<file path="config.mk">
export PLATFORM = ihp-sg13g2
export DESIGN_NAME = dly_load_seq
export DESIGN_NICKNAME = d
export VERILOG_FILES = /design/src/rtl/dly_load_seq_pkg.sv /design/src/rtl/dly_load_seq_stage.sv /design/src/rtl/dly_load_seq.sv
export SDC_FILE = /design/constraint.sdc
export NUM_CORES = 1
export LEC_CHECK = 0
export BUFFER_PORTS_ARGS = -buffer_cell sg13g2_buf_2
export CAP_MARGIN = 20
export CORE_UTILIZATION = 55
export DETAILED_ROUTE_END_ITERATION = 12
export PLACE_DENSITY = 0.77
export SETUP_SLACK_MARGIN = 0.2
export SLEW_MARGIN = 5
export SYNTH_ARGS = -nofsm -noshare
export SYNTH_HDL_FRONTEND = slang
export SYNTH_SLANG_ARGS = --single-unit
</file>
<file path="constraint.sdc">
create_clock -name clk -period 2.1 [get_ports clk]
set_input_delay 0.315 -clock clk [delete_from_list [all_inputs] [get_ports clk]]
set_output_delay 0.315 -clock clk [all_outputs]
set_load 0.01 [all_outputs]
</file>
<file path="src/rtl/dly_load_seq_pkg.sv">
// Shared PHY definitions for the delay-tap load sequencer.
//   DLY_WIDTH_DEF     : default tap value width
//   SETTLE_CYCLES_DEF : default number of wait cycles after the global set pulse
//   dly_state_e       : sequencer state encoding
package dly_load_seq_pkg;

    localparam int DLY_WIDTH_DEF     = 5;
    localparam int SETTLE_CYCLES_DEF = 2;

    typedef enum logic [2:0] {
        ST_IDLE,
        ST_WAIT_RDY,
        ST_LOAD,
        ST_SET,
        ST_SETTLE,
        ST_DONE
    } dly_state_e;

endpackage

</file>
<file path="src/rtl/dly_load_seq_stage.sv">
// Staging array plus dirty vector for the delay-tap load sequencer.
// Ports:
//   clk, rst       : clock, asynchronous active-high reset
//   we, wr_addr,   : host write port; out-of-range addresses are ignored
//   wr_data
//   rd_idx         : element currently visited by the scan
//   rd_data        : staged tap of element rd_idx
//   rd_dirty       : dirty bit of element rd_idx
//   clr, clr_idx   : clear the dirty bit of clr_idx (a same-cycle write wins)
//   dirty_any      : registered OR of all dirty bits
module dly_stage_regs
    import dly_load_seq_pkg::*;
#(
    parameter int                   NUM_DLY     = 8,
    parameter int                   ADDR_WIDTH  = 3,
    parameter int                   DLY_WIDTH   = DLY_WIDTH_DEF,
    parameter logic [DLY_WIDTH-1:0] DLY_DEFAULT = '0
) (
    input  logic                  clk,
    input  logic                  rst,
    input  logic                  we,
    input  logic [ADDR_WIDTH-1:0] wr_addr,
    input  logic [DLY_WIDTH-1:0]  wr_data,
    input  logic [ADDR_WIDTH-1:0] rd_idx,
    output logic [DLY_WIDTH-1:0]  rd_data,
    output logic                  rd_dirty,
    input  logic                  clr,
    input  logic [ADDR_WIDTH-1:0] clr_idx,
    output logic                  dirty_any
);

    logic [DLY_WIDTH-1:0] staging [NUM_DLY];
    logic [NUM_DLY-1:0]   dirty;
    logic [NUM_DLY-1:0]   dirty_d;

    // Clear first, then set, so a host write in the same cycle keeps the bit.
    always_comb begin
        dirty_d = dirty;
        for (int unsigned i = 0; i < NUM_DLY; i++) begin
            if (clr && clr_idx == ADDR_WIDTH'(i)) dirty_d[i] = 1'b0;
            if (we && wr_addr == ADDR_WIDTH'(i))  dirty_d[i] = 1'b1;
        end
    end

    always_comb begin
        rd_data  = '0;
        rd_dirty = 1'b0;
        for (int unsigned i = 0; i < NUM_DLY; i++) begin
            if (rd_idx == ADDR_WIDTH'(i)) begin
                rd_data  = staging[i];
                rd_dirty = dirty[i];
            end
        end
    end

    always_ff @(posedge clk or posedge rst) begin
        if (rst) begin
            for (int unsigned i = 0; i < NUM_DLY; i++) staging[i] <= DLY_DEFAULT;
            dirty     <= '1;
            dirty_any <= 1'b1;
        end else begin
            for (int unsigned i = 0; i < NUM_DLY; i++) begin
                if (we && wr_addr == ADDR_WIDTH'(i)) staging[i] <= wr_data;
            end
            dirty     <= dirty_d;
            dirty_any <= |dirty_d;
        end
    end

endmodule

</file>
<file path="src/rtl/dly_load_seq.sv">
// Delay-tap load sequencer for a bank of delay elements sharing one tap bus.
// Host writes targets into staging; on apply, each dirty element gets a
// one-hot ld strobe with its tap on 'delay', then one global 'set' pulse.
// Ports:
//   clk, rst              : divided PHY clock, asynchronous active-high reset
//   cmd_we/addr/data      : staging write
//   cmd_apply             : request to push dirty entries (collapses while busy)
//   dly_ready             : idelay_ctrl ready, synchronous to clk
//   busy, done, dirty_any : status (all registered)
//   delay, ld, set        : shared tap bus, per-element load strobe, global set
module dly_load_seq
    import dly_load_seq_pkg::*;
#(
    parameter int                   NUM_DLY       = 8,
    parameter int                   ADDR_WIDTH    = 3,
    parameter int                   DLY_WIDTH     = DLY_WIDTH_DEF,
    parameter logic [DLY_WIDTH-1:0] DLY_DEFAULT   = '0,
    parameter int                   SETTLE_CYCLES = SETTLE_CYCLES_DEF
) (
    input  logic                  clk,
    input  logic                  rst,
    input  logic                  cmd_we,
    input  logic [ADDR_WIDTH-1:0] cmd_addr,
    input  logic [DLY_WIDTH-1:0]  cmd_data,
    input  logic                  cmd_apply,
    input  logic                  dly_ready,
    output logic                  busy,
    output logic                  done,
    output logic                  dirty_any,
    output logic [DLY_WIDTH-1:0]  delay,
    output logic [NUM_DLY-1:0]    ld,
    output logic                  set
);

    dly_state_e            state, state_d;
    logic [ADDR_WIDTH-1:0] idx, idx_d;
    logic [3:0]            cnt, cnt_d;
    logic                  loaded, loaded_d;
    logic                  pending, pending_d;
    logic [NUM_DLY-1:0]    ld_d;
    logic [DLY_WIDTH-1:0]  delay_d;
    logic                  set_d;
    logic                  done_d;
    logic                  clr;
    logic [DLY_WIDTH-1:0]  rd_data;
    logic                  rd_dirty;

    dly_stage_regs #(
        .NUM_DLY     (NUM_DLY),
        .ADDR_WIDTH  (ADDR_WIDTH),
        .DLY_WIDTH   (DLY_WIDTH),
        .DLY_DEFAULT (DLY_DEFAULT)
    ) u_stage (
        .clk       (clk),
        .rst       (rst),
        .we        (cmd_we),
        .wr_addr   (cmd_addr),
        .wr_data   (cmd_data),
        .rd_idx    (idx),
        .rd_data   (rd_data),
        .rd_dirty  (rd_dirty),
        .clr       (clr),
        .clr_idx   (idx),
        .dirty_any (dirty_any)
    );

    always_comb begin
        state_d   = state;
        idx_d     = idx;
        cnt_d     = cnt;
        loaded_d  = loaded;
        pending_d = pending;
        ld_d      = '0;
        delay_d   = delay;
        set_d     = 1'b0;
        done_d    = 1'b0;
        clr       = 1'b0;

        if (cmd_apply && state != ST_IDLE) pending_d = 1'b1;

        case (state)
            ST_IDLE: begin
                if (cmd_apply || pending) begin
                    state_d   = ST_WAIT_RDY;
                    pending_d = 1'b0;
                end
            end
            ST_WAIT_RDY: begin
                if (dly_ready) begin
                    state_d = ST_LOAD;
                    idx_d   = '0;
                end
            end
            ST_LOAD: begin
                // A ready drop freezes the scan; idx only advances while ready.
                if (dly_ready) begin
                    if (rd_dirty) begin
                        delay_d  = rd_data;
                        ld_d     = NUM_DLY'(1) << idx;
                        clr      = 1'b1;
                        loaded_d = 1'b1;
                    end
                    if (idx == ADDR_WIDTH'(NUM_DLY - 1)) begin
                        state_d = (loaded || rd_dirty) ? ST_SET : ST_DONE;
                    end else begin
                        idx_d = idx + 1'b1;
                    end
                end
            end
            ST_SET: begin
                set_d   = 1'b1;
                cnt_d   = '0;
                state_d = ST_SETTLE;
            end
            ST_SETTLE: begin
                if (cnt == 4'(SETTLE_CYCLES - 1)) state_d = ST_DONE;
                else                              cnt_d   = cnt + 1'b1;
            end
            ST_DONE: begin
                done_d   = 1'b1;
                loaded_d = 1'b0;
                state_d  = ST_IDLE;
            end
            default: state_d = ST_IDLE;
        endcase
    end

    always_ff @(posedge clk or posedge rst) begin
        if (rst) begin
            state   <= ST_IDLE;
            idx     <= '0;
            cnt     <= '0;
            loaded  <= 1'b0;
            pending <= 1'b0;
            busy    <= 1'b0;
            done    <= 1'b0;
            set     <= 1'b0;
            ld      <= '0;
            delay   <= '0;
        end else begin
            state   <= state_d;
            idx     <= idx_d;
            cnt     <= cnt_d;
            loaded  <= loaded_d;
            pending <= pending_d;
            busy    <= (state != ST_IDLE);
            done    <= done_d;
            set     <= set_d;
            ld      <= ld_d;
            delay   <= delay_d;
        end
    end

endmodule

</file>
Word-level counts from Yosys, hierarchy flattened. Index checks and enable logic that the tools add are counted.

Add/subtract/negate cells: 2. Equal/unequal tests: 28. Shift-type cells: 1. Muxes and demuxes: 59. Reduce and logical (&&, ||, !) cells: 32.

Operator list (count): $mux 5 (8); $mux 1 (34); $eq 3x3->1 const B (10); $mux 3 (9); $mux 8 (3); $eq 3x2->1 const B (6); $logic_and 1x1->1 (17); $ne 2x2->1 const B (8); $pmux 3 s5 (1); $eq 3x1->1 const B (3); $logic_not 3->1 (3); $pmux 4 s2 (1); $reduce_or 8->1 (1); $shl 1x3->8 const A (1); $pmux 3 s2 (1); $reduce_and 3->1 (2); $reduce_bool 2->1 (3); $reduce_and 5->1 (1); $add 4x1->4 const B (1); $eq 4x1->1 const B (1); $mux 4 (1); $reduce_and 4->1 (1); $add 3x1->3 const B (1); $reduce_bool 3->1 (1); 3 further kinds (4).

Flip-flop bits (word level): 77. Bits of input ports: 13. Output and inout bits: 17.

Longest topological paths before layout. Gate-level depths: netlist of run 1.

Depth after elaboration: 16. Mapped depth: 7. Depth with buffers taken out: 5.

Modules after synthesis. A second synthesis of run 1 with hierarchy kept.

Cell total of the unflattened synthesis: 302. Area, all modules: 6551.5 um^2.

Modules (own cells, without submodules): dly_stage_regs (instances 1, cells an instance 182, area an instance 4280.0 um^2, sequential area each 2400.5 um^2); dly_load_seq (instances 1, cells an instance 120, area an instance 2271.6 um^2, sequential area each 1371.7 um^2).

Worst setup path after synthesis of run 1. OpenSTA, ideal clock, no wires.

Path type: input port to flip-flop. Start: in dly_ready. End: reg u_stage.dirty_any. Setup time: 0.134 ns. Arrival: 1.058 ns. Path slack: 0.907 ns. Stages: 6. Cells stage by stage: buf_8 > nand2b_2 > or4_1 > a21o_1 > or4_1 > nor4_2.

Longest elaborated chain between the ends: 6. Elaborated cells on any way between the ends: 27. Classes of those cells: mux (18); reduce/logical (9).

Ends and longest elaborated chain: start, declared (line dly_load_seq.sv:26) `input logic dly_ready,`; $mux 1 (*) (line dly_load_seq.sv:96) `if (dly_ready) begin`; $mux 1 (*) (line dly_load_seq.sv:81) `case (state)`; $logic_and 1x1->1 (line dly_load_seq_stage.sv:40) `if (clr && clr_idx == ADDR_WIDTH'(i)) dirty_d[i] = 1'b0;`; $mux 1 (line dly_load_seq_stage.sv:40); $mux 1 (line dly_load_seq_stage.sv:41) `if (we && wr_addr == ADDR_WIDTH'(i)) dirty_d[i] = 1'b1;`; $reduce_or 8->1 (*) (line dly_load_seq_stage.sv:66) `dirty_any <= |dirty_d;`; end signal, assigned (line dly_load_seq_stage.sv:66); end, declared (line dly_load_seq_stage.sv:29) `output logic dirty_any`.

Every way passes the cells marked *; elsewhere a longest branch is shown, timed or not. A chain may end at the register's enable or synchronous reset.

Final worst setup path of run 1.
Start: reg state[0]. End: reg u_stage.dirty_any.

Longest elaborated chain between the ends: 6. Elaborated cells on any way between the ends: 27. Classes of those cells: eq/ne (1); mux (17); reduce/logical (9).

Ends and longest elaborated chain: start, declared (line dly_load_seq.sv:35) `dly_state_e state, state_d;`; start signal, assigned (line dly_load_seq.sv:141) `state <= state_d;`; $eq 3x2->1 (*) (line dly_load_seq.sv:81); $mux 1 (*) (line dly_load_seq.sv:81); $logic_and 1x1->1 (line dly_load_seq_stage.sv:40); $mux 1 (line dly_load_seq_stage.sv:40); $mux 1 (line dly_load_seq_stage.sv:41); $reduce_or 8->1 (*) (line dly_load_seq_stage.sv:66).

Marked as above.

==> results.cfg, run 1 <==
[status]
status = finished with violations
violations = fanout limit

[timing]
worst_pin_slew_ns = 0.4437
tns_ns = 0
max-slew-margin-rel = 0.8230
min_period_ns = 1.492
final.period_utilization = 0.7102
rsz0062_at_grt = false
drv_fanout = 1
maxSlewViolCount = 0
hold_violations = 0
max_freq_mhz = 670.5
finalSetupViolCount = 0
skew_ns = 0.003012

[die]
die_h_um = 143.9
start_util = 0.5681
die-area_mm2 = 0.02071
taps = 0
core-area_mm2 = 0.01148
ioPinCount = 30
fp.dieW_um = 143.9
num_rows = 28

[drt]
drc = 0
via_count = 2425
wl_metal4_um = 141
drtIter0Drc = 124
drt-vias-per-instance = 6.644
dr.pass1.iters = 6
routedWlPerCell_um = 28.96
wl_metal3_um = 4621
finalWirelength_um = 10570
wl_metal2_um = 5807
final_antenna_net_count = 0

[placement]
post-dp-hpwl_um = 7828
gp_congestion = 0.4659
dp_cells = 345
portBuffers = 29
placed_area_mm2 = 0.006851

[worst_setup_path]
required_ns = 2.30
startpoint_type = flop
crit_fanout = 7
r2r_start = state[0]
cp.arrival_ns = 1.69
crit_type = flop to flop
ff2ff_path_depth = 6
r2r_slack_ns = 0.61
reg2reg_to = u_stage.dirty_any
crit_path_end_kind = flop

[synthesis]
synthCells = 301
netlist_top_cells_area = dfrbpq_1 (58%), mux2_1 (14%), mux4_1 (4.1%), o21ai_1 (2.4%), nor2b_1 (2.2%)
yosys.area.top_type_share = 0.5783
synth_common_cells = dfrbpq_1 (77), mux2_1 (50), inv_1 (19)
synth_seq_area_share = 0.5783
synth_ff_type = dfrbpq_1
yosysMostFrequentCell = dfrbpq_1
synth_top_area_cell = dfrbpq_1
avgSynthCellArea_um2 = 21.67
yosysWarnings = 1
ys_seq_elements = 77
synthDistinctLibCells = 31
synthesis.area_mm2 = 0.006523
syn_nets = 314

[hold_path]
hold-path-cell-count = 3
hold_path.startpoint = cmd_apply
hold_path.class = input port to flop
min_to = pending

[pwr]
leakagePower_nw = 309.6
power.density_mw_per_mm2 = 607.2
peakVddDrop_mv = 4.468
finalPower_mw = 4.408

[clocking]
cts.sink_count = 77
post-cts-setup-buffers = 0
htree_num_levels = 4
clockBufferDepth = 2
clk_latency_ns = 0.34
cts-root-buf = buf_4
tritoncts = done
clkTransAtPathRegs_ns = 0.03
cts_made_buffers = 17
cts_hold_buf = 0
cts_resized = 0

[final_layout]
final_nets = 377
syn2layout_area_growth_pct = 11.29
finalNonFillerCells = 365
drive_above_1_share = 0.1589
final_cell_area_mm2 = 0.007259
antenna_cells = 0
fin_util = 0.6323

[grt]
antenna_found_initial = 0
grt_pass1_vias = 2559
grt_usage = 0.07634
grt_first_pass_wirelength_um = 17280
grt_max_degree = 17
grt-ovfl-total = 0

[job]
drv_cap = 0
metrics by stage:
stage / hold WS (ns) / setup slack (ns)
after global placement: 0.2684 / 0.6959
after global routing: 0.1689 / 0.5042
after CTS: 0.1758 / 0.6406
after detailed placement: 0.2662 / 0.6665
final: 0.1828 / 0.6085
after floorplan: 0.2408 / 0.2393
kinds of logic after synthesis:
family                    share of synthesized area
DFF                                          0.5783
xor gates and xnor gates                   0.002225
muxes                                        0.1800
AOI/OAI and AO/OA                           0.06422
buffers and inverters                       0.03755
and+or+nand+nor                              0.1377
layout by cell type (no fill, tap or decap), types with 16 or more instances in the layout:
cell type and count:
dfrbpq_1 77, mux2_1 50, buf_2 31, buf_1 25
inv_1 22, nor2_1 18, o21ai_1 17, nor2b_1 16
buf_8 16
final cells by class:
class | count | area (um2)
sequential | 77 | 3772
multi-input combinational | 192 | 2506
clock inverter | 3 | 16.33
timing repair buffer | 56 | 462.7
clock buffer | 17 | 391.9
fill | 546 | 4222
inverter | 20 | 110.7
registers in the layout, summed over array words and instances, names as in the netlist:
name,count
done,1
pending,1
u_stage.staging,40
busy,1
delay,5
u_stage.dirty_any,1
ld,8
idx,3
set,1
loaded,1
u_stage.dirty,8
state,3
cnt,4
routing by layer:
layer,global-route usage,share of wire
Metal5,0,0
Metal4,0,0.013
Metal3,0.1178,0.44
Metal2,0.1966,0.55
worst max-delay path, cell delays in order (launching register included):
cell and delay (ns):
dfrbpq_1 0.22, buf_1 0.15, nand2b_2 0.20, nor4_1 0.34, o21ai_1 0.13, or4_1 0.22
nor4_2 0.08
report_power, final:
| group | switching [mW] | total [mW] | internal, mW |
|---|---|---|---|
| clock | 0.374 | 0.952 | 0.578 |
| combinational | 0.412 | 0.880 | 0.468 |
| sequential | 0.152 | 2.58 | 2.42 |
worst max path at each step:
| stage | startpoint | endpoint | slack [ns] | depth (start not counted) |
|---|---|---|---|---|
| floorplan | rst | busy | 0.24 | 1 |
| global placement | state[0] | u_stage.dirty_any | 0.70 | 6 |
| detailed placement | idx[2] | u_stage.dirty_any | 0.67 | 7 |
| CTS | idx[0] | delay[0] | 0.64 | 8 |
| global route | idx[0] | delay[0] | 0.50 | 8 |
| finish | state[0] | u_stage.dirty_any | 0.61 | 6 |
Power figures use the tool's default switching activity.
==> run 2: changes to the inputs <==
--- a/config.mk
+++ b/config.mk
@@ -5,6 +5,7 @@
 export SDC_FILE = /design/constraint.sdc
 export NUM_CORES = 1
 export LEC_CHECK = 0
+export ABC_AREA = 1
 export BUFFER_PORTS_ARGS = -buffer_cell sg13g2_buf_2
 export CAP_MARGIN = 20
 export CORE_UTILIZATION = 55
==> constraint.sdc (replaced) <==
create_clock -name clk -period 1.5 [get_ports clk]
set_input_delay 0.225 -clock clk [delete_from_list [all_inputs] [get_ports clk]]
set_output_delay 0.225 -clock clk [all_outputs]
set_load 0.01 [all_outputs]
==> run 2 against run 1 <==
Net effect:
- the run still ends with fanout limit unresolved
- count of clock-buffer cells in the layout is the same
- hold slack lost 0.11 ns
- die area shrank 2.4%
- register-to-register slack lost 0.34 ns
- clock skew grew 0.0048 ns
- global-route usage grew 0.35 points
- sequential power grew 38%
- cell count grew 24%
- combinational power grew 27%
- maximum frequency grew 21%
- critical path type unchanged
- largest cell class unchanged
- highest routed layer unchanged
==> results.cfg, run 2 <==
[clocking]
cts_made_buffers = 17
tritoncts = done
cts.sink_count = 77
clkTransAtPathRegs_ns = 0.03
cts-root-buf = buf_4
htree_num_levels = 4
clockBufferDepth = 2
clk_latency_ns = 0.34
cts_hold_buf = 0

[final_layout]
fin_util = 0.6617
fillers = 530
final_nets = 464
antenna_cells = 0
largest_register_ffs = 40
top_register = u_stage.staging
drive_above_1_share = 0.1858
final_cell_area_mm2 = 0.007196
syn2layout_area_growth_pct = 13.93
mostFrequentLayoutCells = dfrbpq_1 (77), nand2_1 (56), inv_1 (51), o21ai_1 (36), buf_2 (35)
layout_commonest_cell = dfrbpq_1
top_regs = u_stage.staging: 40 flops, ld: 8 flops, u_stage.dirty: 8 flops

[worst_setup_path]
cpLargestDelayFamily = simple AND/OR/NAND/NOR gates
slowest_delay_ns = 0.24
crit_type = flop to flop
cp.arrival_ns = 1.44
path_cells = inv_8 > nand3_1 > nor2_2 > buf_4 > a21oi_1 > nor2b_2 > nand2_1 > nor2_2 > nand2_2 > nor2_2
crit_buf_inv = 2
crit_fanout = 8
slowest_stage = dfrbpq_1
path_common_cell = nor2_2
required_ns = 1.71
crit_path_end_kind = flop
startpoint_type = flop

[drt]
wl_metal2_um = 6012
final_antenna_net_count = 0
routedWlPerCell_um = 24.49
via_count = 2806
wl_metal3_um = 4646
wl_metal4_um = 412
drc = 0
drtIter0Drc = 230
drt-vias-per-instance = 6.208
finalWirelength_um = 11070
dr.pass1.iters = 4

[grt]
antenna_found_initial = 0
grt_max_degree = 17
grt_first_pass_wirelength_um = 17640
grt-ovfl-total = 0
grt_pass1_vias = 2807
grt_usage = 0.07986

[pwr]
leakagePower_nw = 274.4
power.density_mw_per_mm2 = 837.9
peakVddDrop_mv = 8.111

[die]
core-area_mm2 = 0.01088
die-area_mm2 = 0.02021
num_rows = 27
start_util = 0.5807
fp.dieW_um = 142.2
die_h_um = 142.2
ioPinCount = 30
taps = 0

[placement]
post-dp-hpwl_um = 8323
portBuffers = 29
gp_congestion = 0.4698
placed_area_mm2 = 0.006697

[synthesis]
yosys.area.top_type_share = 0.5973
synth_seq_area_share = 0.5973
avgSynthCellArea_um2 = 16.58
synthDistinctLibCells = 23
synthesis.area_mm2 = 0.006316
yosysMostFrequentCell = dfrbpq_1
synth_common_cells = dfrbpq_1 (77), nand2_1 (58), inv_1 (49)
syn_nets = 394
netlist_top_cells_area = dfrbpq_1 (60%), nand2_1 (6.7%), o21ai_1 (5.2%), a21oi_1 (4.5%), inv_1 (4.2%)
yosysWarnings = 1
synth_ff_type = dfrbpq_1
synthCells = 381
synth_top_area_cell = dfrbpq_1
ys_seq_elements = 77

[job]
drv_cap = 0

[timing]
worst_pin_slew_ns = 0.3165
final.period_utilization = 0.8208
max_freq_mhz = 812.2
finalSetupViolCount = 0
max-slew-margin-rel = 0.8738
tns_ns = 0
hold_violations = 0
min_period_ns = 1.231
skew_ns = 0.007845
maxSlewViolCount = 0
rsz0062_at_grt = true
drv_fanout = 1

[status]
status = finished with violations
violations = fanout limit

[hold_path]
hold_path.class = input port to flop
## run 2: cells by family (layout without fill, tap and decap cells)
family,Yosys count,after routing,synth area share
compound gates,84,84,0.1263
flops,77,77,0.5973
simple gates,155,155,0.2046
mux,3,3,0.008619
buf+inv,62,133,0.06321
## run 2: stage by stage
step	setup WS (ns)	instances	hold WS, ns	power [mW]
after floorplan	0.3975	381	0.2658	4.305
after global placement	0.2228	427	0.2767	4.611
after detailed placement	0.1766	427	0.2813	4.654
after CTS	0.2042	448	0.06476	5.993
after global routing	0.1627	452	0.05730	6.302
final	0.2687	452	0.07360	6.029
## run 2: report_power, final
part	internal (mW)	switching [mW]
clock network	0.809	0.525
logic	0.436	0.687
registers	3.39	0.183
total	4.63	1.40
## run 2: worst reg2reg max path, stage delays in order (launching register included)
cell	delay (ns)
dfrbpq_1	0.24
inv_8	0.04
nand3_1	0.13
nor2_2	0.11
buf_4	0.15
a21oi_1	0.09
nor2b_2	0.06
nand2_1	0.10
nor2_2	0.08
nand2_2	0.05
nor2_2	0.05
## run 2: area by class of cell
type,instances,area (um2),share of cell area
clock inverters,3,16.33,0.002269
inverters,53,319.3,0.04438
repair buffers,60,522.5,0.07262
multi-input cells,242,2174,0.3021
flip-flops and latches,77,3772,0.5242
clock buffers,17,391.9,0.05446
## run 2: path summary, 6_finish.rpt
path | endpoint | cells after the start | slack (ns) | startpoint
min | u_stage.staging[6] | 3 | 0.07 | cmd_data[1]
max | u_stage.dirty_any | 10 | 0.27 | state[2]
max in group asynchronous | ld[1] | 4 | 0.88 | rst
max reg2reg | u_stage.dirty_any | 10 | 0.27 | state[2]
min in group asynchronous | u_stage.staging[8] | 2 | 0.16 | rst
min reg2reg | u_stage.staging[39] | 2 | 0.29 | u_stage.staging[39]
## run 2: what timing repair did
item                       4_1_cts  5_1_grt
gates cloned                     0        0
setup endpoints to repair        2       15
setup buffers                    1        4
gates resized for setup          1        9
pin swaps                        0        1
## run 2: per-layer routing
metal | global-route usage | up-vias | part of all wire
Metal5 | 0 | - | 0
Metal4 | 0 | 0 | 0.037
Metal3 | 0.1158 | 71 | 0.42
Metal2 | 0.2153 | 1281 | 0.54
Metal1 | - | 1454 | -
==> run 3: changes to the inputs <==
==> constraint.sdc (replaced) <==
create_clock -name clk -period 1.17 [get_ports clk]
set_input_delay 0.1755 -clock clk [delete_from_list [all_inputs] [get_ports clk]]
set_output_delay 0.1755 -clock clk [all_outputs]
set_load 0.01 [all_outputs]
==> run 3 against run 2 <==
Net effect:
- the flow finishes with violations (fanout limit, setup timing)
- via count increased by 15%
- maximum frequency increased by 3.5%
- clock power increased by 29%
- sequential cell count unchanged
- count of clock-buffer cells in the layout unchanged
- setup slack got worse by 0.29 ns
- utilization increased by 5.8 points
==> results.cfg, run 3 (synthesis gave the netlist of run 2 again) <==
[hold_path]
hold-path-cell-count = 3
hold_path.startpoint = cmd_data[4]
hold_path.class = input port to flop
min_to = u_stage.staging[14]

[grt]
grt_pass1_vias = 3063
antenna_found_initial = 0
grt_first_pass_wirelength_um = 19250
grt_max_degree = 17
grt_usage = 0.08515
grt-ovfl-total = 0

[die]
ioPinCount = 30
fp.dieW_um = 142.2
taps = 0
die_h_um = 142.2
num_rows = 27
die-area_mm2 = 0.02021
core-area_mm2 = 0.01088
start_util = 0.5807

[clocking]
htree_num_levels = 4
clockBufferDepth = 2
clk_latency_ns = 0.34
cts.sink_count = 77
cts_made_buffers = 17
tritoncts = done
cts-root-buf = buf_4
clkTransAtPathRegs_ns = 0.03

[final_layout]
mostFrequentLayoutCells = dfrbpq_1 (71), buf_1 (65), buf_2 (52), nand2_1 (49), inv_1 (46)
syn2layout_area_growth_pct = 23.87
fin_util = 0.7194
antenna_cells = 0
final_nets = 526
final_cell_area_mm2 = 0.007824
largest_register_ffs = 40
finalNonFillerCells = 514
top_register = u_stage.staging
top_regs = u_stage.staging: 40 flops, ld: 8 flops, u_stage.dirty: 8 flops
layout_commonest_cell = dfrbpq_1
drive_above_1_share = 0.2510

[drt]
wl_metal4_um = 904
drt-vias-per-instance = 6.300
wl_metal3_um = 4915
final_antenna_net_count = 0
routedWlPerCell_um = 24.85
drtIter0Drc = 426
dr.pass1.iters = 4
wl_metal2_um = 6955
finalWirelength_um = 12770
via_count = 3238
drc = 0

[pwr]
finalPower_mw = 8.313
leakagePower_nw = 245.5
power.density_mw_per_mm2 = 1063
peakVddDrop_mv = 14.47

[timing]
rsz0062_at_grt = true
max-slew-margin-rel = 0.8817
final.period_utilization = 1.017
hold_violations = 0
skew_ns = 0.004635
tns_ns = -0.02011
drv_fanout = 1
timing.hold.ws_ns = 0.03009
finalSetupViolCount = 1
min_period_ns = 1.190
worst_pin_slew_ns = 0.2966
setup_slack_ns = -0.02011
max_freq_mhz = 840.3
maxSlewViolCount = 0

[placement]
dp_cells = 447
dp_slack_ns = -0.02474
portBuffers = 29
post-dp-hpwl_um = 8613
placed_area_mm2 = 0.006897
gp_congestion = 0.4482

[worst_setup_path]
ff2ff_path_depth = 9
r2r_start = state[2]
startpoint_type = flop
crit_path_end_kind = flop
cp.arrival_ns = 1.40
cp-startpoint = state[2]
crit_type = flop to flop
required_ns = 1.38
r2r_slack_ns = -0.02
crit_fanout = 4
reg2reg_to = state[1]

[job]
drv_cap = 0

[status]
status = finished with violations
violations = fanout limit, setup timing
## run 3: worst max-delay path by stage
stage / end / slack, ns / cells after the start
after global placement: u_stage.dirty_any / 0.03 / 7
after global routing: state[1] / -0.13 / 9
after detailed placement: delay[1] / -0.02 / 9
after floorplan: u_stage.dirty_any / 0.12 / 11
after CTS: u_stage.dirty_any / 0.10 / 9
final: state[1] / -0.02 / 9
## run 3: area by class of cell
type / instances / area (um2)
flip-flops and latches: 77 / 3783
fillers: 479 / 3052
multi-input cells: 242 / 2239
repair buffers: 122 / 1036
clock buffers: 17 / 391.9
inverters: 53 / 357.4
clock inverters: 3 / 16.33
## run 3: worst max-delay path: stages, from the launching register on
cell,delay (ns)
dfrbpq_2,0.22
inv_8,0.03
nand3_1,0.07
buf_2,0.11
inv_4,0.04
o21ai_1,0.11
nand3_1,0.22
nor2_2,0.15
nor2_1,0.06
a21oi_1,0.07
## run 3: repair_timing
action                                  CTS  global route
hold endpoints to repair                  0             1
gates resized for setup                  24            20
hold buffers                              0             1
setup buffers                            22            24
pin swaps                                15            22
endpoints found under the setup margin   18            19
## run 3: layer usage
layer | up-vias | global-route usage | part of all wire
Metal4 | 0 | 0.001846 | 0.071
Metal3 | 153 | 0.1215 | 0.38
Metal5 | - | 0 | 0
Metal1 | 1581 | - | -
Metal2 | 1504 | 0.2303 | 0.54
## run 3: power by group
part / switching, mW / internal (mW) / total (mW)
clock network: 0.677 / 1.04 / 1.72
registers: 0.244 / 4.36 / 4.60
logic: 1.14 / 0.852 / 1.99
total: 2.06 / 6.25 / 8.31
